[src/rtl/alu181_nibble_seq.sv]
// alu181_nibble_seq: runs a NIBBLES x 4-bit operation through one external
// 74181 slice, least significant nibble first. The carry between passes is
// held in a register instead of being rippled through chained slices.
//
// Optional feature: define ALU181_SEQ_ABORT_EN to add the abort input.
//
// Ports:
//   clk, rst_n        clock (rising edge), asynchronous active-low reset
//   start             request, accepted only when idle
//   op_a, op_b        W-bit operands (W = 4*NIBBLES)
//   op_sel, op_mode   74181 function select and mode (1 = logic)
//   op_cin            carry into nibble 0, 74181 pin polarity
//   abort             (optional) cancel a running operation
//   busy, done        status; done is a one-cycle completion pulse
//   result            assembled F, held until the next accepted start
//   carry_out, eq_all final slice carry and AND of every pass's eqAB
//   alu_a .. alu_cin  combinational drive to the slice
//   alu_f, alu_cout, alu_eq  slice outputs
module alu181_nibble_seq #(
   parameter int unsigned NIBBLES = 4
) (
   input  logic                 clk,
   input  logic                 rst_n,
   input  logic                 start,
   input  logic [4*NIBBLES-1:0] op_a,
   input  logic [4*NIBBLES-1:0] op_b,
   input  logic [3:0]           op_sel,
   input  logic                 op_mode,
   input  logic                 op_cin,
`ifdef ALU181_SEQ_ABORT_EN
   input  logic                 abort,
`endif
   output logic                 busy,
   output logic                 done,
   output logic [4*NIBBLES-1:0] result,
   output logic                 carry_out,
   output logic                 eq_all,
   output logic [3:0]           alu_a,
   output logic [3:0]           alu_b,
   output logic [3:0]           alu_sel,
   output logic                 alu_mode,
   output logic                 alu_cin,
   input  logic [3:0]           alu_f,
   input  logic                 alu_cout,
   input  logic                 alu_eq
);

   localparam int unsigned W    = 4 * NIBBLES;
   localparam int unsigned IDXW = $clog2(NIBBLES);

   typedef enum logic [1:0] {
      IDLE = 2'd0,
      RUN  = 2'd1,
      DONE = 2'd2
   } state_t;

   state_t            state_q, state_d;
   logic [IDXW-1:0]   idx_q, idx_d;
   logic [W-1:0]      a_l_q, a_l_d;
   logic [W-1:0]      b_l_q, b_l_d;
   logic [3:0]        sel_l_q, sel_l_d;
   logic              mode_l_q, mode_l_d;
   logic              cin_l_q, cin_l_d;
   logic              carry_q, carry_d;
   logic              eq_acc_q, eq_acc_d;
   logic [W-1:0]      result_q, result_d;
   logic              carry_out_q, carry_out_d;
   logic              eq_all_q, eq_all_d;
   logic              busy_q, busy_d;
   logic              done_q, done_d;

   // State and datapath registers
   always_ff @(posedge clk or negedge rst_n) begin
      if (!rst_n) begin
         state_q     <= IDLE;
         idx_q       <= '0;
         a_l_q       <= '0;
         b_l_q       <= '0;
         sel_l_q     <= '0;
         mode_l_q    <= 1'b0;
         cin_l_q     <= 1'b0;
         carry_q     <= 1'b0;
         eq_acc_q    <= 1'b1;
         result_q    <= '0;
         carry_out_q <= 1'b0;
         eq_all_q    <= 1'b0;
         busy_q      <= 1'b0;
         done_q      <= 1'b0;
      end else begin
         state_q     <= state_d;
         idx_q       <= idx_d;
         a_l_q       <= a_l_d;
         b_l_q       <= b_l_d;
         sel_l_q     <= sel_l_d;
         mode_l_q    <= mode_l_d;
         cin_l_q     <= cin_l_d;
         carry_q     <= carry_d;
         eq_acc_q    <= eq_acc_d;
         result_q    <= result_d;
         carry_out_q <= carry_out_d;
         eq_all_q    <= eq_all_d;
         busy_q      <= busy_d;
         done_q      <= done_d;
      end
   end

   // Next-state and datapath update
   always_comb begin
      state_d     = state_q;
      idx_d       = idx_q;
      a_l_d       = a_l_q;
      b_l_d       = b_l_q;
      sel_l_d     = sel_l_q;
      mode_l_d    = mode_l_q;
      cin_l_d     = cin_l_q;
      carry_d     = carry_q;
      eq_acc_d    = eq_acc_q;
      result_d    = result_q;
      carry_out_d = carry_out_q;
      eq_all_d    = eq_all_q;

      case (state_q)
         IDLE: begin
            if (start) begin
               a_l_d    = op_a;
               b_l_d    = op_b;
               sel_l_d  = op_sel;
               mode_l_d = op_mode;
               cin_l_d  = op_cin;
               idx_d    = '0;
               eq_acc_d = 1'b1;
               result_d = '0;
               state_d  = RUN;
            end
         end
         RUN: begin
            for (int unsigned i = 0; i < NIBBLES; i++) begin
               if (idx_q == IDXW'(i)) begin
                  result_d[4*i +: 4] = alu_f;
               end
            end
            carry_d  = alu_cout;
            eq_acc_d = eq_acc_q & alu_eq;
            if (idx_q == IDXW'(NIBBLES - 1)) begin
               state_d     = DONE;
               carry_out_d = alu_cout;
               eq_all_d    = eq_acc_q & alu_eq;
            end else begin
               idx_d = idx_q + IDXW'(1);
            end
         end
         DONE: begin
            state_d = IDLE;
            idx_d   = '0;
         end
         default: begin
            state_d = IDLE;
            idx_d   = '0;
         end
      endcase

`ifdef ALU181_SEQ_ABORT_EN
      // Abort overrides any progression once an operation is under way
      if (abort && (state_q != IDLE)) begin
         state_d     = IDLE;
         idx_d       = '0;
         result_d    = '0;
         carry_out_d = 1'b0;
         eq_all_d    = 1'b0;
      end
`endif

      busy_d = (state_d != IDLE);
      done_d = (state_d == DONE);
   end

   // Slice drive: the nibble selected by idx, carry from the previous pass
   always_comb begin
      alu_a = 4'h0;
      alu_b = 4'h0;
      for (int unsigned i = 0; i < NIBBLES; i++) begin
         if (idx_q == IDXW'(i)) begin
            alu_a = a_l_q[4*i +: 4];
            alu_b = b_l_q[4*i +: 4];
         end
      end
   end

   assign alu_sel   = sel_l_q;
   assign alu_mode  = mode_l_q;
   assign alu_cin   = (idx_q == '0) ? cin_l_q : carry_q;

   assign busy      = busy_q;
   assign done      = done_q;
   assign result    = result_q;
   assign carry_out = carry_out_q;
   assign eq_all    = eq_all_q;

endmodule
[config.mk]
export PLATFORM = ihp-sg13g2
export DESIGN_NAME = alu181_nibble_seq
export DESIGN_NICKNAME = d
export VERILOG_FILES = /design/src/rtl/alu181_nibble_seq.sv
export SDC_FILE = /design/constraint.sdc
export NUM_CORES = 1
export LEC_CHECK = 0
export BUFFER_PORTS_ARGS = -buffer_cell sg13g2_buf_2
export CORE_MARGIN = 20
export CORE_UTILIZATION = 55
export DETAILED_ROUTE_END_ITERATION = 7
export HOLD_SLACK_MARGIN = 0.15
export PLACE_DENSITY = 0.88
export SLEW_MARGIN = 5
export SYNTH_ARGS = -nofsm -noshare
export SYNTH_HDL_FRONTEND = slang
export SYNTH_SLANG_ARGS = --single-unit
[constraint.sdc]
create_clock -name clk -period 2.25 [get_ports clk]
set_clock_uncertainty 0.2 [all_clocks]
set_input_delay 0.225 -clock clk [delete_from_list [all_inputs] [get_ports clk]]
set_output_delay 0.225 -clock clk [all_outputs]
set_load 0.005 [all_outputs]
==> out/metrics.yaml <==
fmax_ghz: 0.4647
start_util_pct: 58.21
die_height_um: 135.5
wirelength_um: 14860
n_fill_cell: 189
worstPathArrival_ns: 2.16
grt_max_degree: 17
fin_cells: 399
cts_buffers: 17
clk_pin_slew_ns: 0.03
slew_violations: 0
status: "finished with violations"
antenna_found_initial: 0
dpl.cell_count: 289
drt_iter0_markers: 157
clockBufferDepth: 2
antenna_left: 0
syn-cell-area_um2: 5019
yosysTopAreaCell: "dfrbpq_1"
dp_hpwl_um: 7257
critical_path.max_fanout: 8
worstSetupPathDepth: 8
violations: "fanout limit"
htree_levels: 4
taps: 0
cts_tree: "built"
ys.flop_type: "dfrbpq_1"
yosys-top-cells-area: "dfrbpq_1 61%, mux2_1 20%, mux4_1 6.1%"
synth_top_area_share_pct: 61.50
num_antenna_cells: 0
hold_violations: 0
reg2reg_depth: 6
grt_usage_pct: 11.54
port_buffers: 80
worst_path_dominant_cell_family: "buffers and inverters"
multi_input_area_um2: 1716
yosysMostFrequentCell: "dfrbpq_1"
drt-pass1-iter-count: 4
postCtsSetupBuffers: 0
synth_commonest_cells: "63 x dfrbpq_1, 54 x mux2_1, 15 x inv_1, 12 x a21oi_1, 10 x o21ai_1"
startpoint_type: "input pin"
path_cells: "dlygate4sd3_1 > buf_2 > nand2b_1 > nor2_2 > buf_2 > buf_1 > mux2_1 > dlygate4sd3_1"
num_rows: 24
cp.required_ns: 2.25
wl_metal3_um: 5673
path_buf_inv: 5
viasPerCell: 6.434
irDropWorstVdd_mv: 7.547
cpMaxStageDelayCell: "dlygate4sd3_1"
drive_gt1_share_pct: 25.31
setup_viol: 0
syn_avg_cell_area_um2: 25.35
cellLeakagePower_uw: 0.1561
critical_path_class: "input pin to flop"
seq_area_frac_synth_pct: 61.50
cap_violations: 0
worstHoldPathType: "flop to flop"
route.detailed.drc: 0
clkLatencyLatePin_ns: 0.33
timing.rr.start: "done"
crit_path_end_kind: "flop"
drt-metal2-wl_um: 8200
ys_seq_elements: 63
finalCritPeriodShare_pct: 95.65
critPathMaxStageDelay_ns: 0.39
p_per_area_nw_per_um2: 705.3
yosysWarnings: 1
tns_ns: 0
grt_setup_unrepaired: "no"
holdPathStages: 3
syn2layout_area_growth_pct: 52.89
die-area_um2: 18370
post_drt_wl_per_cell_um: 37.25
final-seq-area_um2: 3086
grt_pass1_vias: 2640
root_buffer: "buf_4"
syn_nets: 245
critPathLaunch: "start"
min_period_ns: 2.152
syn_inst: 198
max_slew_margin_pct: 81.53
r2r_end: "b_l_q[7]"
rrSetupSlack_ns: 0.15
fin_util_pct: 88.99
grt-ovfl-total: 0
wl_metal4_um: 990
core_um2: 8622
cp-endpoint: "b_l_q[7]"
nets: 447
tightestPinTransition_ns: 0.4632
vias: 2567
yosysUniqueCellTypes: 18
pin_count: 81
gp_congestion: 0.5376
grt_pass1_wl_um: 21920
drv_fanout: 1
clkSinkCount: 63
die_w_um: 135.5
[kinds of logic after synthesis]
group	Yosys count	synth area share [%]
compound gates	24	4.409
mux	62	25.60
flops	63	61.50
simple gates	23	4.194
buf+inv	26	4.302
[repair_timing]
item / in CTS / in global routing
hold buffers: 92 / 0
gates resized for setup: 0 / 0
hold endpoints to repair: 71 / 0
[where the power goes]
group	switching, µW	internal [µW]	total [µW]
registers	250	2240	2490
clock network	327	536	863
logic	743	1320	2060
total	1320	4090	5410
[layout by cell type (no fill, tap or decap)]
cell	synthesis	layout
dlygate4sd3_1	0	92
buf_2	3	82
dfrbpq_1	63	63
mux2_1	54	54
buf_1	5	20
inv_1	15	16
buf_8	3	16
a21oi_1	12	12
o21ai_1	10	10
mux4_1	8	8
nor2_1	6	6
nand3_1	6	6
nand2b_1	3	3
and2_1	2	2
a22oi_1	2	2
nor2b_1	2	2
nand3b_1	2	2
nor2b_2	1	1
nor2_2	1	1
buf_4	0	1
[flip-flops by register name, indices dropped and copies added (netlist names), 2 cells and up]
signal,flops
idx_q,2
b_l_q,16
result,16
alu_sel,4
a_l_q,16
[area by class of cell]
type,count,area share [%]
clock inverter,1,0.07094
timing repair buffer,194,31.17
sequential,63,40.22
inverter,15,1.064
multi-input combinational,109,22.37
clock buffer,17,5.108
[per-layer routing]
metal / GRT usage, % / vias to the layer above / part of all wire, %
Metal5: 0 / - / 0
Metal4: 0.9893 / 0 / 6.7
Metal3: 15.13 / 139 / 38
Metal2: 32.36 / 1263 / 55
Metal1: - / 1165 / -
[worst register-to-register path: stages (launching register included)]
cell and delay, ns:
dfrbpq_1 0.25, nand2b_1 0.22, nor2_2 0.24, buf_2 0.19, buf_1 0.26, mux2_1 0.23, dlygate4sd3_1 0.39
[per-stage QoR]
stage	hold slack, ns	cell area [µm²]	worst slack (ns)	power [µW]
floorplan	0.08765	5019	1.078	3272
global placement	0.09977	5773	0.7176	3700
detailed placement	0.1094	5773	0.6753	3746
CTS	0.1547	7673	0.2584	5155
global route	0.1859	7673	0.06086	5595
finish	0.1731	7673	0.09795	5412
[worst min path at each step]
stage | to | start
detailed placement | result[0] | result[0]
floorplan | result[0] | result[0]
CTS | idx_q[1] | done
global placement | eq_acc_q | eq_acc_q
finish | result[11] | result[11]
global route | idx_q[1] | done
No activity file was read; power rests on OpenSTA's default activity.
